===== src/rtl/alu_core_pkg.sv =====
// Shared definitions for the pipelined ALU core family: opcodes, instruction
// field positions and decode predicates.
package alu_core_pkg;

   localparam logic [3:0] OP_ADD  = 4'd0;
   localparam logic [3:0] OP_SUB  = 4'd1;
   localparam logic [3:0] OP_AND  = 4'd2;
   localparam logic [3:0] OP_OR   = 4'd3;
   localparam logic [3:0] OP_XOR  = 4'd4;
   localparam logic [3:0] OP_SLL  = 4'd5;
   localparam logic [3:0] OP_SRL  = 4'd6;
   localparam logic [3:0] OP_SLT  = 4'd7;
   localparam logic [3:0] OP_ADDI = 4'd8;
   localparam logic [3:0] OP_LUI  = 4'd9;

   localparam int OP_LSB  = 28;
   localparam int RD_LSB  = 24;
   localparam int RS1_LSB = 20;
   localparam int RS2_LSB = 16;
   localparam int IMM_LSB = 0;

   // Opcodes above LUI are all treated as no-operation.
   function automatic logic is_nop(input logic [3:0] op);
      return (op > OP_LUI);
   endfunction

   function automatic logic uses_rs1(input logic [3:0] op);
      return (op <= OP_ADDI);
   endfunction

   function automatic logic uses_rs2(input logic [3:0] op);
      return (op <= OP_SLT);
   endfunction

endpackage


===== src/rtl/alu_core_exec.sv =====
// Combinational ALU for the pipelined core: op, operands and immediate in,
// DW-bit result out. Arithmetic wraps modulo 2^DW.
module alu_core_exec
   import alu_core_pkg::*;
#(
   parameter int DW = 32
) (
   input  logic [3:0]    op,
   input  logic [DW-1:0] a,
   input  logic [DW-1:0] b,
   input  logic [15:0]   imm,
   output logic [DW-1:0] result
);

   localparam int SW = $clog2(DW);

   // Result select by opcode; NOP codes produce zero and are never retired.
   always_comb begin
      result = '0;
      case (op)
         OP_ADD:  result = a + b;
         OP_SUB:  result = a - b;
         OP_AND:  result = a & b;
         OP_OR:   result = a | b;
         OP_XOR:  result = a ^ b;
         OP_SLL:  result = a << b[SW-1:0];
         OP_SRL:  result = a >> b[SW-1:0];
         OP_SLT:  result = {{(DW-1){1'b0}}, ($signed(a) < $signed(b))};
         OP_ADDI: result = a + DW'($signed(imm));
         OP_LUI:  result = (DW >= 32) ? DW'({imm, 16'd0}) : DW'(imm);
         default: result = '0;
      endcase
   end

endmodule


===== src/rtl/pipelined_alu_core.sv =====
// Three-stage IF/ID/EX register-register ALU pipeline fed by a valid/ready
// instruction stream; RAW hazards are forwarded (FWD=1) or interlocked (FWD=0).
module pipelined_alu_core
   import alu_core_pkg::*;
#(
   parameter int DW  = 32,
   parameter int FWD = 1,
   parameter int CW  = 16
) (
   input  logic          clk,
   input  logic          rst,
   input  logic          in_valid,
   input  logic [31:0]   in_instr,
   output logic          in_ready,
   output logic          out_valid,
   output logic [DW-1:0] aluout,
   output logic [3:0]    out_rd,
   output logic [CW-1:0] retire_cnt,
   output logic [CW-1:0] stall_cnt
);

   logic          if_valid_r;
   logic [31:0]   if_instr_r;
   logic [DW-1:0] rf_r [16];

   logic          ex_valid_r;
   logic [3:0]    ex_op_r;
   logic [3:0]    ex_rd_r;
   logic [DW-1:0] ex_a_r;
   logic [DW-1:0] ex_b_r;
   logic [15:0]   ex_imm_r;
   logic [DW-1:0] ex_res_s;

   logic [3:0]    id_op_s;
   logic [3:0]    id_rd_s;
   logic [3:0]    id_rs1_s;
   logic [3:0]    id_rs2_s;
   logic [15:0]   id_imm_s;
   logic [DW-1:0] id_a_s;
   logic [DW-1:0] id_b_s;
   logic          haz1_s;
   logic          haz2_s;
   logic          stall_s;

   assign id_op_s  = if_instr_r[OP_LSB  +: 4];
   assign id_rd_s  = if_instr_r[RD_LSB  +: 4];
   assign id_rs1_s = if_instr_r[RS1_LSB +: 4];
   assign id_rs2_s = if_instr_r[RS2_LSB +: 4];
   assign id_imm_s = if_instr_r[IMM_LSB +: 16];

   alu_core_exec #(.DW(DW)) u_exec (
      .op     (ex_op_r),
      .a      (ex_a_r),
      .b      (ex_b_r),
      .imm    (ex_imm_r),
      .result (ex_res_s)
   );

   // Hazard detect against EX and operand select; forwarding always beats the register file.
   always_comb begin
      haz1_s = if_valid_r && ex_valid_r && uses_rs1(id_op_s) &&
               (id_rs1_s != 4'd0) && (id_rs1_s == ex_rd_r);
      haz2_s = if_valid_r && ex_valid_r && uses_rs2(id_op_s) &&
               (id_rs2_s != 4'd0) && (id_rs2_s == ex_rd_r);
      stall_s = (FWD == 0) && (haz1_s || haz2_s);
      if ((FWD != 0) && haz1_s) begin
         id_a_s = ex_res_s;
      end else begin
         id_a_s = rf_r[id_rs1_s];
      end
      if ((FWD != 0) && haz2_s) begin
         id_b_s = ex_res_s;
      end else begin
         id_b_s = rf_r[id_rs2_s];
      end
      in_ready = !if_valid_r || !stall_s;
   end

   // Pipeline registers, register file writeback and counters.
   always_ff @(posedge clk) begin
      if (!rst) begin
         if_valid_r <= 1'b0;
         if_instr_r <= 32'd0;
         ex_valid_r <= 1'b0;
         ex_op_r    <= 4'd0;
         ex_rd_r    <= 4'd0;
         ex_a_r     <= '0;
         ex_b_r     <= '0;
         ex_imm_r   <= 16'd0;
         out_valid  <= 1'b0;
         aluout     <= '0;
         out_rd     <= 4'd0;
         retire_cnt <= '0;
         stall_cnt  <= '0;
         for (int i = 0; i < 16; i++) begin
            rf_r[i] <= '0;
         end
      end else begin
         if (!stall_s) begin
            if_valid_r <= in_valid;
            if (in_valid) begin
               if_instr_r <= in_instr;
            end
         end
         // NOPs are dropped here so EX only ever holds retiring work.
         ex_valid_r <= if_valid_r && !stall_s && !is_nop(id_op_s);
         if (if_valid_r && !stall_s) begin
            ex_op_r  <= id_op_s;
            ex_rd_r  <= id_rd_s;
            ex_a_r   <= id_a_s;
            ex_b_r   <= id_b_s;
            ex_imm_r <= id_imm_s;
         end
         out_valid <= ex_valid_r;
         if (ex_valid_r) begin
            aluout     <= ex_res_s;
            out_rd     <= ex_rd_r;
            retire_cnt <= retire_cnt + CW'(1);
            if (ex_rd_r != 4'd0) begin
               rf_r[ex_rd_r] <= ex_res_s;
            end
         end
         if (stall_s) begin
            stall_cnt <= stall_cnt + CW'(1);
         end
      end
   end

endmodule


===== config.mk =====
export PLATFORM = ihp-sg13g2
export DESIGN_NAME = pipelined_alu_core
export DESIGN_NICKNAME = d
export VERILOG_FILES = /design/src/rtl/alu_core_pkg.sv /design/src/rtl/alu_core_exec.sv /design/src/rtl/pipelined_alu_core.sv
export SDC_FILE = /design/constraint.sdc
export NUM_CORES = 2
export LEC_CHECK = 0
export BUFFER_PORTS_ARGS = -buffer_cell sg13g2_buf_2
export CORE_MARGIN = 20
export CORE_UTILIZATION = 60
export CTS_BUF_LIST = sg13g2_buf_8 sg13g2_buf_16
export DETAILED_ROUTE_END_ITERATION = 8
export PLACE_DENSITY_LB_ADDON = 0.3
export SETUP_SLACK_MARGIN = 0.2
export SLEW_MARGIN = 10
export SYNTH_ARGS = -nofsm -noshare
export SYNTH_HDL_FRONTEND = slang
export SYNTH_SLANG_ARGS = --single-unit

===== constraint.sdc =====
create_clock -name clk -period 3.3 [get_ports clk]
set_input_delay 0.66 -clock clk [delete_from_list [all_inputs] [get_ports clk]]
set_output_delay 0.66 -clock clk [all_outputs]
set_load 0.1 [all_outputs]

===== ihp-sg13g2_excerpts/config.mk =====
# From ihp-sg13g2/config.mk (excerpt)
# The design's config.mk overrides what is set with ?=.
export DONT_USE_CELLS += \
sg13g2_lgcp_1 \
sg13g2_sighold \
sg13g2_slgcp_1 \
sg13g2_dfrbp_2
export MIN_ROUTING_LAYER    ?= Metal2
export MAX_ROUTING_LAYER    ?= Metal5

===== ihp-sg13g2_excerpts/tech.lef =====
# From ihp-sg13g2/lef/sg13g2_tech.lef (excerpt)
LAYER Metal2
  TYPE ROUTING ;
  DIRECTION VERTICAL ;
  PITCH 0.48 ;
  WIDTH 0.20 ;
END Metal2
LAYER Metal3
  TYPE ROUTING ;
  DIRECTION HORIZONTAL ;
  PITCH 0.42 ;
  WIDTH 0.20 ;
END Metal3
LAYER Metal4
  TYPE ROUTING ;
  DIRECTION VERTICAL ;
  PITCH 0.48 ;
  WIDTH 0.20 ;
END Metal4
LAYER Metal5
  TYPE ROUTING ;
  DIRECTION HORIZONTAL ;
  PITCH 0.42 ;
  WIDTH 0.20 ;
END Metal5
# From ihp-sg13g2/lef/sg13g2_stdcell.lef (excerpt)
SITE CoreSite
  CLASS CORE ;
  SIZE 0.48 BY 3.78 ;
END CoreSite

===== ihp-sg13g2_excerpts/setRC.tcl =====
# From ihp-sg13g2/setRC.tcl (excerpt)
# kohm/um and pF/um, for estimates until the routed wires are extracted.
set_layer_rc -layer Metal2 -resistance 2.53519E-03 -capacitance 1.69121E-04
set_layer_rc -layer Metal3 -resistance 1.54329E-03 -capacitance 1.82832E-04
set_layer_rc -layer Metal4 -resistance 6.31424E-04 -capacitance 1.66454E-04
set_layer_rc -layer Metal5 -resistance 6.84051E-04 -capacitance 8.57431E-05
set_wire_rc -signal -resistance 2.07259E-03 -capacitance 1.73072E-04
set_wire_rc -clock -resistance 2.48603E-03 -capacitance 1.44812E-04

===== ihp-sg13g2_excerpts/cells.lib =====
/* Parts of the Liberty data used for synthesis and timing (excerpt, values as in the source).
   Cells: for some kinds of gate, the type with the most total area after synthesis. It also covers
   part of the worst setup path after layout. Delay tables are given for some arcs of that path, cut
   to the rows and columns near its slews and loads. Of an arc's conditions, only those that set its
   delay on the path are kept. Other cells, attributes and tables are omitted. */
/* ihp-sg13g2/lib/sg13g2_stdcell_typ_1p20V_25C.lib */
library (sg13g2_stdcell_typ_1p20V_25C) {
  delay_model : table_lookup;
  capacitive_load_unit (1,pf);
  leakage_power_unit : "1pW";
  time_unit : "1ns";
  voltage_unit : "1V";
  nom_temperature : 25;
  nom_voltage : 1.2;
  operating_conditions (sg13g2_stdcell_typ_1p20V_25C) {
    process : 1;
    temperature : 25;
    voltage : 1.2;
  }
  lu_table_template (TIMING_DELAY_7x7ds1) {
    variable_1 : input_net_transition;
    variable_2 : total_output_net_capacitance;
  }
  cell (sg13g2_a22oi_1) {
    area : 10.8486;
    pin (Y) {
      direction : "output";
      function : "!((A1*A2)+(B1*B2))";
      max_capacitance : 0.3;
      timing () {
        related_pin : "B2";
        timing_sense : negative_unate;
        timing_type : combinational;
        when : "(A1 * !A2)";
        cell_rise (TIMING_DELAY_7x7ds1) {
          index_1 ("0.0186, 0.0966");
          index_2 ("0.001, 0.0234, 0.039");
          values ( \
            "0.0488768, 0.181292, 0.271338", \
            "0.0767183, 0.216653, 0.307048" \
          );
        }
      }
    }
    pin (A1) {
      direction : "input";
      capacitance : 0.00310361;
      rise_capacitance : 0.00308057;
      fall_capacitance : 0.00312665;
    }
    pin (A2) {
      direction : "input";
      capacitance : 0.00309569;
      rise_capacitance : 0.00314706;
      fall_capacitance : 0.00304433;
    }
    pin (B1) {
      direction : "input";
      capacitance : 0.00303787;
      rise_capacitance : 0.00317505;
      fall_capacitance : 0.0029007;
    }
    pin (B2) {
      direction : "input";
      capacitance : 0.00301539;
      rise_capacitance : 0.00307879;
      fall_capacitance : 0.002952;
    }
  }
  cell (sg13g2_and2_1) {
    area : 9.072;
    pin (X) {
      direction : "output";
      function : "(A*B)";
      max_capacitance : 0.3;
      timing () {
        related_pin : "B";
        timing_sense : positive_unate;
        timing_type : combinational;
        cell_rise (TIMING_DELAY_7x7ds1) {
          index_1 ("0.0186, 0.0966, 0.174");
          index_2 ("0.001, 0.0234, 0.039");
          values ( \
            "0.0708644, 0.139707, 0.183297", \
            "0.101782, 0.171414, 0.21506", \
            "0.12286, 0.19369, 0.237393" \
          );
        }
      }
    }
    pin (A) {
      direction : "input";
      capacitance : 0.00254256;
      rise_capacitance : 0.00254437;
      fall_capacitance : 0.00254074;
    }
    pin (B) {
      direction : "input";
      capacitance : 0.00253612;
      rise_capacitance : 0.0025895;
      fall_capacitance : 0.00248274;
    }
  }
  cell (sg13g2_buf_2) {
    area : 9.072;
    pin (X) {
      direction : "output";
      function : "A";
      max_capacitance : 0.6;
      timing () {
        related_pin : "A";
        timing_sense : positive_unate;
        timing_type : combinational;
        cell_fall (TIMING_DELAY_7x7ds1) {
          index_1 ("0.0186, 0.0966");
          index_2 ("0.001, 0.0468");
          values ( \
            "0.0610477, 0.122568", \
            "0.0973287, 0.160149" \
          );
        }
      }
    }
    pin (A) {
      direction : "input";
      capacitance : 0.00261926;
      rise_capacitance : 0.002663;
      fall_capacitance : 0.00257552;
    }
  }
  cell (sg13g2_dfrbpq_1) {
    area : 48.9888;
    cell_leakage_power : 510.516;
    pin (Q) {
      direction : "output";
      function : "IQ";
      max_capacitance : 0.3;
    }
    pin (CLK) {
      direction : "input";
      capacitance : 0.00276968;
      rise_capacitance : 0.00296935;
      fall_capacitance : 0.00253673;
    }
    pin (D) {
      direction : "input";
      capacitance : 0.00141962;
      rise_capacitance : 0.00140953;
      fall_capacitance : 0.00142972;
    }
    pin (RESET_B) {
      direction : "input";
      capacitance : 0.00508666;
      rise_capacitance : 0.00509659;
      fall_capacitance : 0.00507838;
    }
    ff (IQ,IQN) {
      clear : "RESET_B'";
      clocked_on : "CLK";
      next_state : "D";
    }
  }
  cell (sg13g2_mux2_1) {
    area : 18.144;
    pin (X) {
      direction : "output";
      function : "(!S*A0)+(S*A1)";
      max_capacitance : 0.3;
      timing () {
        related_pin : "S";
        timing_sense : negative_unate;
        timing_type : combinational;
        when : "(A0 * !A1)";
        cell_fall (TIMING_DELAY_7x7ds1) {
          index_1 ("0.0186, 0.0966, 0.174");
          index_2 ("0.001, 0.0234");
          values ( \
            "0.138607, 0.204684", \
            "0.171992, 0.237997", \
            "0.193266, 0.259153" \
          );
        }
      }
    }
    pin (A0) {
      direction : "input";
      capacitance : 0.00278055;
      rise_capacitance : 0.00282301;
      fall_capacitance : 0.00273808;
    }
    pin (A1) {
      direction : "input";
      capacitance : 0.00288461;
      rise_capacitance : 0.0029269;
      fall_capacitance : 0.00284232;
    }
    pin (S) {
      direction : "input";
      capacitance : 0.00505031;
      rise_capacitance : 0.00509659;
      fall_capacitance : 0.00500403;
    }
  }
  cell (sg13g2_mux4_1) {
    area : 38.1024;
    cell_leakage_power : 464.975;
    pin (X) {
      direction : "output";
      function : "(A0*(!S0*!S1))+(A1*(S0*!S1))+(A2*(!S0*S1))+(A3*(S0*S1))";
      max_capacitance : 0.3;
    }
    pin (A0) {
      direction : "input";
      capacitance : 0.0027824;
      rise_capacitance : 0.00282588;
      fall_capacitance : 0.00273892;
    }
    pin (A1) {
      direction : "input";
      capacitance : 0.00275974;
      rise_capacitance : 0.00280055;
      fall_capacitance : 0.00271894;
    }
    pin (A2) {
      direction : "input";
      capacitance : 0.00278105;
      rise_capacitance : 0.0028228;
      fall_capacitance : 0.0027393;
    }
    pin (A3) {
      direction : "input";
      capacitance : 0.00284281;
      rise_capacitance : 0.00288339;
      fall_capacitance : 0.00280222;
    }
    pin (S0) {
      direction : "input";
      capacitance : 0.00824878;
      rise_capacitance : 0.00983066;
      fall_capacitance : 0.0066669;
    }
    pin (S1) {
      direction : "input";
      capacitance : 0.00501805;
      rise_capacitance : 0.0050733;
      fall_capacitance : 0.0049628;
    }
  }
  cell (sg13g2_o21ai_1) {
    area : 9.072;
    cell_leakage_power : 126.64;
    pin (Y) {
      direction : "output";
      function : "!((A1+A2)*B1)";
      max_capacitance : 0.3;
      timing () {
        related_pin : "A2";
        timing_sense : negative_unate;
        timing_type : combinational;
        cell_rise (TIMING_DELAY_7x7ds1) {
          index_1 ("0.0186, 0.0966");
          index_2 ("0.001, 0.0234, 0.039");
          values ( \
            "0.0584838, 0.216364, 0.323736", \
            "0.0878974, 0.251992, 0.359716" \
          );
        }
      }
    }
    pin (A1) {
      direction : "input";
      capacitance : 0.00337155;
      rise_capacitance : 0.00346418;
      fall_capacitance : 0.00327892;
    }
    pin (A2) {
      direction : "input";
      capacitance : 0.0033406;
      rise_capacitance : 0.00352754;
      fall_capacitance : 0.00315366;
    }
    pin (B1) {
      direction : "input";
      capacitance : 0.00320963;
      rise_capacitance : 0.00329962;
      fall_capacitance : 0.00311964;
    }
  }
  cell (sg13g2_or2_2) {
    area : 10.8864;
    pin (X) {
      direction : "output";
      function : "(A+B)";
      max_capacitance : 0.6;
      timing () {
        related_pin : "B";
        timing_sense : positive_unate;
        timing_type : combinational;
        cell_fall (TIMING_DELAY_7x7ds1) {
          index_1 ("0.0186, 0.0966");
          index_2 ("0.001, 0.0468, 0.078");
          values ( \
            "0.114227, 0.192783, 0.230313", \
            "0.148559, 0.22736, 0.2652" \
          );
        }
      }
    }
    pin (A) {
      direction : "input";
      capacitance : 0.00245609;
      rise_capacitance : 0.00244437;
      fall_capacitance : 0.00246782;
    }
    pin (B) {
      direction : "input";
      capacitance : 0.00228363;
      rise_capacitance : 0.00233603;
      fall_capacitance : 0.00223122;
    }
  }
}

# == Word-level counts from Yosys, hierarchy flattened ==
# Memories as Yosys holds them, arrays and structs flattened. A register that Yosys moved wholly into a read port is not among the register bits.
# Cells that the tools add are included.
# op_classes
add_sub_neg,4
n_eq_ne,11
magnitude_cmp,4
reduce_logical,14
mux,15
n_shift,2
n_bitwise,3
# op_table
op,count
$pmux 32 s10,1
$mux 32,3
$add 32x32->32,2
$and 32x32->32,1
$lt 32x32->1,1
$or 32x32->32,1
$reduce_or 32->1,1
$shl 32x5->32,1
$shr 32x5->32,1
$sub 32x32->32,1
$xor 32x32->32,1
$mux 4,5
$add 16x1->16 const B,1
$eq 4x3->1 const B,4
$reduce_bool 4->1,3
$eq 4x2->1 const B,2
$eq 4x4->1,2
$eq 4x4->1 const B,2
$logic_and 1x1->1,8
$mux 1,6
$eq 4x1->1 const B,1
$gt 4x4->1 const B,1
$le 4x3->1 const B,1
$le 4x4->1 const B,1
other kinds (2),2
# totals
mem_bits_rw,512
output_inout_bits,70
word_cells,66
input_bits,35
n_memories,1
ff_bits,175
# memory_table
memory,words,width,read_ports,rd_ports_with_merged_regs,wr,line,text
rf_r,16,32,2,2,16,pipelined_alu_core.sv:24,logic [DW-1:0] rf_r [16];

# == Logic depth before layout (Yosys ltp) ==
# logic_depth
word_depth,7
mapped_depth,22
depth_no_buf,14

# == Cells and area by module ==
# From an unflattened synthesis, not the netlist that was laid out.
# unflattened
cells_unflattened,5051
area_unflattened_um2,83254.6
# modules_own_cells
module,seq_area_each_um2,cells_per_inst,area_per_inst_um2,n_inst
pipelined_alu_core,32479.6,3532,67882.8,1
alu_core_exec,0.0,1519,15371.8,1

# == Worst setup path before layout ==
# OpenSTA, ideal clock, no wires.
# synth_timing
path_type,reg2reg
startpoint,register ex_op_r[1]
endpoint,register aluout[31]
path_slack_ps,630
arrival_time_ps,2543
setup_ps,128
synth_period_minus_slack_ps,2670
path_stages_with_launch,22
path_cell_list,dfrbpq_1 -> buf_16 -> or2_2 -> buf_16 -> buf_8 -> nor3_2 -> a221oi_1 -> a221oi_1 -> and4_1 -> a22oi_1 -> buf_8 -> a21oi_2 -> a21oi_2 -> a221oi_1 -> buf_2 -> a22oi_1 -> nor2_2 -> mux2_1 -> nor4_2 -> buf_8 -> buf_16 -> a21oi_2
# synth_between
elab_chain_cells,2
# synth_lines
item,line,text
from (decl),pipelined_alu_core.sv:27,logic [3:0] ex_op_r;
from (signal assigned),pipelined_alu_core.sv:108,ex_op_r <= id_op_s;
$eq 4x4->1 (tied with other cells),alu_core_exec.sv:20,case (op)
$pmux 32 s10 *,alu_core_exec.sv:20,
to (signal assigned),pipelined_alu_core.sv:116,aluout <= ex_res_s;
to (decl),pipelined_alu_core.sv:16,"output logic [DW-1:0] aluout,"
# Every way passes the cells marked *; elsewhere a longest branch is shown, timed or not.
# A chain may end at the register's enable or synchronous reset.

# == Cells and area after synthesis, for the excerpt's cell types ==
# synth_cells_by_type
lib_cell,count,area_um2
dfrbpq_1,663,32479.6
mux4_1,265,10097.1
o21ai_1,745,6758.6
mux2_1,174,3157.1
a22oi_1,117,1269.3
buf_2,69,626.0
and2_1,39,353.8
or2_2,1,10.9
types not in the excerpt (33),2670,23734.2
total,4743,78486.5

# == Worst setup path after layout, arc by arc ==
# Loads are pin plus wire capacitance. Wire resistance can move a delay away from a plain table lookup.
# layout_path_start
path_type,reg2reg
launch_clk_at_ns,0.3520
# layout_path_arcs
lib_cell,pins,edges,input_wire_delay_ns,input_slew_ns,fanout,output_load_pF,arc_delay_ns,t_out_ns
dfrbpq_1,CLK->Q,rise->fall,0.0000,0.0252,4,0.0178,0.1985,0.5504
or2_2,B->X,fall->fall,0.0001,0.0623,7,0.0365,0.1939,0.7444
buf_2,A->X,fall->fall,0.0006,0.0848,7,0.0344,0.1372,0.8823
o21ai_1,A2->Y,fall->rise,0.0004,0.0656,3,0.0181,0.1996,1.0823
buf_1,A->X,rise->rise,0.0002,0.2080,2,0.0104,0.1385,1.2209
buf_1,A->X,rise->rise,0.0001,0.0555,1,0.0065,0.0817,1.3028
and2_1,B->X,rise->rise,0.0001,0.0366,2,0.0099,0.1054,1.4083
a21oi_1,A2->Y,rise->fall,0.0000,0.0538,1,0.0039,0.0696,1.4779
a22oi_1,B2->Y,fall->rise,0.0000,0.0536,2,0.0137,0.1383,1.6162
a22oi_1,B1->Y,rise->fall,0.0002,0.1498,1,0.0039,0.0910,1.7074
buf_2,A->X,fall->fall,0.0000,0.0640,2,0.0253,0.1147,1.8221
a21oi_2,A1->Y,fall->rise,0.0008,0.0514,4,0.0276,0.1336,1.9565
a21oi_2,A2->Y,rise->fall,0.0006,0.1398,2,0.0162,0.1167,2.0738
a221oi_1,A1->Y,fall->rise,0.0002,0.0750,2,0.0094,0.2029,2.2769
buf_1,A->X,rise->rise,0.0001,0.1871,2,0.0111,0.1365,2.4136
mux2_1,S->X,rise->fall,0.0001,0.0576,1,0.0044,0.1653,2.5790
o21ai_1,A2->Y,fall->rise,0.0000,0.0390,1,0.0176,0.1842,2.7632
nor4_2,A->Y,rise->fall,0.0004,0.2078,1,0.0099,0.1066,2.8703
buf_8,A->X,fall->fall,0.0001,0.0700,5,0.0342,0.0991,2.9695
buf_2,A->X,fall->fall,0.0009,0.0291,7,0.0403,0.1183,3.0887
o21ai_1,A1->Y,fall->rise,0.0003,0.0740,1,0.0057,0.1206,3.2096
# layout_path_end
arrival_time_ns,3.2097
t_required_ns,3.5075
path_slack_ns,0.2978

==> impl_metrics.env <==
export IMPL_clockBufferDepth=3
export IMPL_drv_fanout=1
export IMPL_wl_metal2_um=92300
export IMPL_cts_made_buffers=100
export IMPL_rrSetupSlack_ps=300
export IMPL_syn_avg_cell_area_um2=16.5
export IMPL_vias=40800
export IMPL_failed_checks="max-fanout violations"
export IMPL_power_total_w=0.0197
export IMPL_drtIter0Drc=3387
export IMPL_hp_start="rf_r[11][27]$_SDFFCE_PN0P_"
export IMPL_pwr_share_clk_pct=38.1
export IMPL_crit_path_end_kind="register"
export IMPL_cts_tree="built"
export IMPL_die_area_um2=161000
export IMPL_fin_crit_ps=3000
export IMPL_ys_seq_area_share_pct=41.4
export IMPL_slew_headroom_pct=74.1
export IMPL_power_density_nw_per_um2=218
export IMPL_setup_tns_ps=0
export IMPL_wl_um=198000
export IMPL_fin_nets=5811
export IMPL_hold_buffers=0
export IMPL_synth_simple_area_share_pct=16.3
export IMPL_cp_data_arrival_time_ps=3210
export IMPL_grt_pass1_vias=39000
export IMPL_drive_gt1_share_pct=5.68
export IMPL_diodes=0
export IMPL_cellLeakagePower_nw=2930
export IMPL_fin_skew_ps=13.5
export IMPL_cts_htree_levels=4
export IMPL_setup_viol=0
export IMPL_min_period_over_period_pct=91.0
export IMPL_io_pins=105
export IMPL_ys_warnings_count=1
export IMPL_synth_xor_area_share_pct=1.96
export IMPL_min_path_type="register to register"
export IMPL_layout_common_cells="745 x o21ai_1, 708 x buf_1, 664 x tiehi"
export IMPL_synth_area_leaders="dfrbpq_1 41%, mux4_1 13%, o21ai_1 8.6%"
export IMPL_ys_types=41
export IMPL_ys_ff_latch=663
export IMPL_die_y_um=402
export IMPL_dr_wl_metal4_um=21300
export IMPL_synth_top_cell_area_share_pct=41.4
export IMPL_synth_mux_area_share_pct=16.9
export IMPL_status="finished, violations left"
export IMPL_worst_ep_required_time_ps=3510
export IMPL_finalWorstSetupSlack_ps=298
export IMPL_power_switching_share_pct=16.4
export IMPL_clk_pin_slew_ps=30
export IMPL_worstHoldEndpoint="rf_r[11][27]$_SDFFCE_PN0P_"
export IMPL_overflow=0
export IMPL_place_congestion=0.624
export IMPL_final_common_cell="o21ai_1"
export IMPL_clock_sinks=663
export IMPL_synth_top_area_cell="dfrbpq_1"
export IMPL_dp_worst_setup_slack_ps=105
export IMPL_cp_start_kind="register"
export IMPL_row_count=94
export IMPL_synth_cells=4743
export IMPL_place_hpwl_um=154000
export IMPL_critical_path_max_fanout=7
export IMPL_post_drt_via_cell_ratio=7.06
export IMPL_fmax_ghz=0.333
export IMPL_cts_root_buf="buf_16"
export IMPL_maxCapViolCount=0
export IMPL_chipWidth_um=402
export IMPL_wl_per_cell_um=34.3
export IMPL_ant_nets=0
export IMPL_combPwrFrac_pct=6.0
export IMPL_seqPwrFrac_pct=56.0
export IMPL_fillers=5828
export IMPL_firstDrtPassIters=5
export IMPL_core_area_um2=128000
export IMPL_io_buffers=87
export IMPL_p_sw_w=0.00322
export IMPL_grt_start_max_net_pins=17
export IMPL_clk_latency_ps=350
export IMPL_grt_antenna_before_repair=0
export IMPL_r2r_end="rf_r[6][29]$_SDFFCE_PN0P_"
export IMPL_track_usage_pct=15.5
export IMPL_worst_pin_slew_ps=650
export IMPL_netlist_area_um2=78500
export IMPL_taps=0
export IMPL_reg2reg_from="ex_op_r[0]$_SDFFE_PN0P_"
export IMPL_hold_violations=0
export IMPL_route_detailed_drc=0
export IMPL_internal_power_w=0.0164
export IMPL_synth_compound_area_share_pct=15.5
export IMPL_vdd_drop_max_mv=11.3
export IMPL_rsz0062_at_grt="no"
export IMPL_slew_viol_final=0
export IMPL_whs_path_depth=2
export IMPL_path_class="register to register"
export IMPL_grt_first_pass_wirelength_um=293000
export IMPL_syn_to_final_growth_pct=14.8
export IMPL_reg2reg_depth=20
export IMPL_initial_core_util_pct=61.1
export IMPL_metal3_length_um=83700
export IMPL_synth_comb_area_leader="multiplexers"
==> cell families (layout without fill, tap and decap cells) <==
kind of cell | after synthesis | in the layout
buf+inv | 776 | 1143
flops | 663 | 663
compound gates | 1257 | 1257
mux | 439 | 439
xor+xnor | 106 | 106
other cells | 2 | 680
simple gates | 1500 | 1500
==> per-layer routing <==
layer,GRT usage (%),vias up,share of wire [%]
Metal1,-,19200,-
Metal2,37.1,18900,47
Metal3,23.8,2615,42
Metal4,2.47,117,11
Metal5,0.0676,-,0.51
==> sequential cells by signal (all words and copies together), names as in the netlist, named ones only <==
name / count
ex_rd_r: 4
out_rd: 4
ex_op_r: 4
retire_cnt: 16
ex_b_r: 32
ex_imm_r: 16
ex_valid_r: 1
ex_a_r: 32
out_valid: 1
if_instr_r: 32
rf_r: 480
if_valid_r: 1
aluout: 32
==> how the worst max path moves through the flow <==
stage	endpoint	slack [ps]	startpoint
2_1_floorplan	aluout[31]$_SDFFE_PN0P_	630	ex_op_r[1]$_SDFFE_PN0P_
3_3_place_gp	rf_r[1][31]$_SDFFCE_PN0P_	160	ex_op_r[0]$_SDFFE_PN0P_
3_5_place_dp	rf_r[12][31]$_SDFFCE_PN0P_	110	ex_op_r[0]$_SDFFE_PN0P_
4_1_cts	rf_r[11][31]$_SDFFCE_PN0P_	210	ex_op_r[0]$_SDFFE_PN0P_
5_1_grt	rf_r[11][29]$_SDFFCE_PN0P_	130	ex_op_r[0]$_SDFFE_PN0P_
6_report	rf_r[6][29]$_SDFFCE_PN0P_	300	ex_op_r[0]$_SDFFE_PN0P_
==> stage by stage <==
step	hold WS [ps]	area [um2]	std cells	utilization, %
after global placement	284	84500	5635	65.8
final	299	90100	5788	70.2
after detailed placement	292	84500	5637	65.8
after global routing	312	90100	5788	70.2
after CTS	299	89700	5754	69.8
after floorplan	276	83400	5421	-
==> timing repair <==
item                       CTS  global route
setup endpoints to repair   55           212
setup buffers                3            34
pin swaps                    3            20
cloned                       0             0
gates resized for setup      5            28
==> final cells by class <==
type,count,area [um2],area share (%)
repair buffers,896,7060,7.84
flip-flops and latches,663,32500,36.0
multi-input cells,3302,39800,44.2
inverters,133,724,0.803
tie cells,680,4940,5.48
clock buffers,113,5130,5.69
clock inverters,1,5.44,0.00604
==> power by group through the flow <==
stage	Clock [W]	Combinational (W)	Sequential [W]
after global placement	0	0.00111	0.0111
final	0.00748	0.00117	0.0110
after detailed placement	0	0.00112	0.0111
after CTS	0.00747	0.00113	0.0110
after floorplan	0	0.000861	0.0111
after global routing	0.00774	0.00123	0.0110
==> synth_stat cells <==
master	count
tiehi	1
or3_1	4
nor2b_2	2
tielo	1
nor2b_1	61
a22oi_1	117
nand2_1	330
mux2_1	174
xnor2_1	73
buf_16	6
or2_2	1
nor2_2	2
nor2_1	285
a21o_1	29
nand4_1	19
buf_8	22
and2_1	39
nand2b_2	1
mux4_1	265
or2_1	22
nor3_2	4
buf_2	69
nand3b_1	3
inv_1	133
and3_1	7
dfrbpq_1	663
nor3_1	54
or4_1	3
a21oi_1	288
o21ai_1	745
buf_1	524
nand3_1	543
and4_1	12
nand2b_1	83
a21oi_2	4
buf_4	22
nand2_2	1
xor2_1	33
nor4_2	4
nor4_1	20
a221oi_1	74
==> worst max-delay path, stage by stage (launching register included) <==
cell and delay [ps]:
dfrbpq_1 200, or2_2 190, buf_2 140, o21ai_1 200, buf_1 140, buf_1 80, and2_1 110, a21oi_1 70
a22oi_1 140, a22oi_1 90, buf_2 110, a21oi_2 130, a21oi_2 120, a221oi_1 200, buf_1 140, mux2_1 170
o21ai_1 180, nor4_2 110, buf_8 100, buf_2 120, o21ai_1 120
Power figures use the tool's default switching activity.
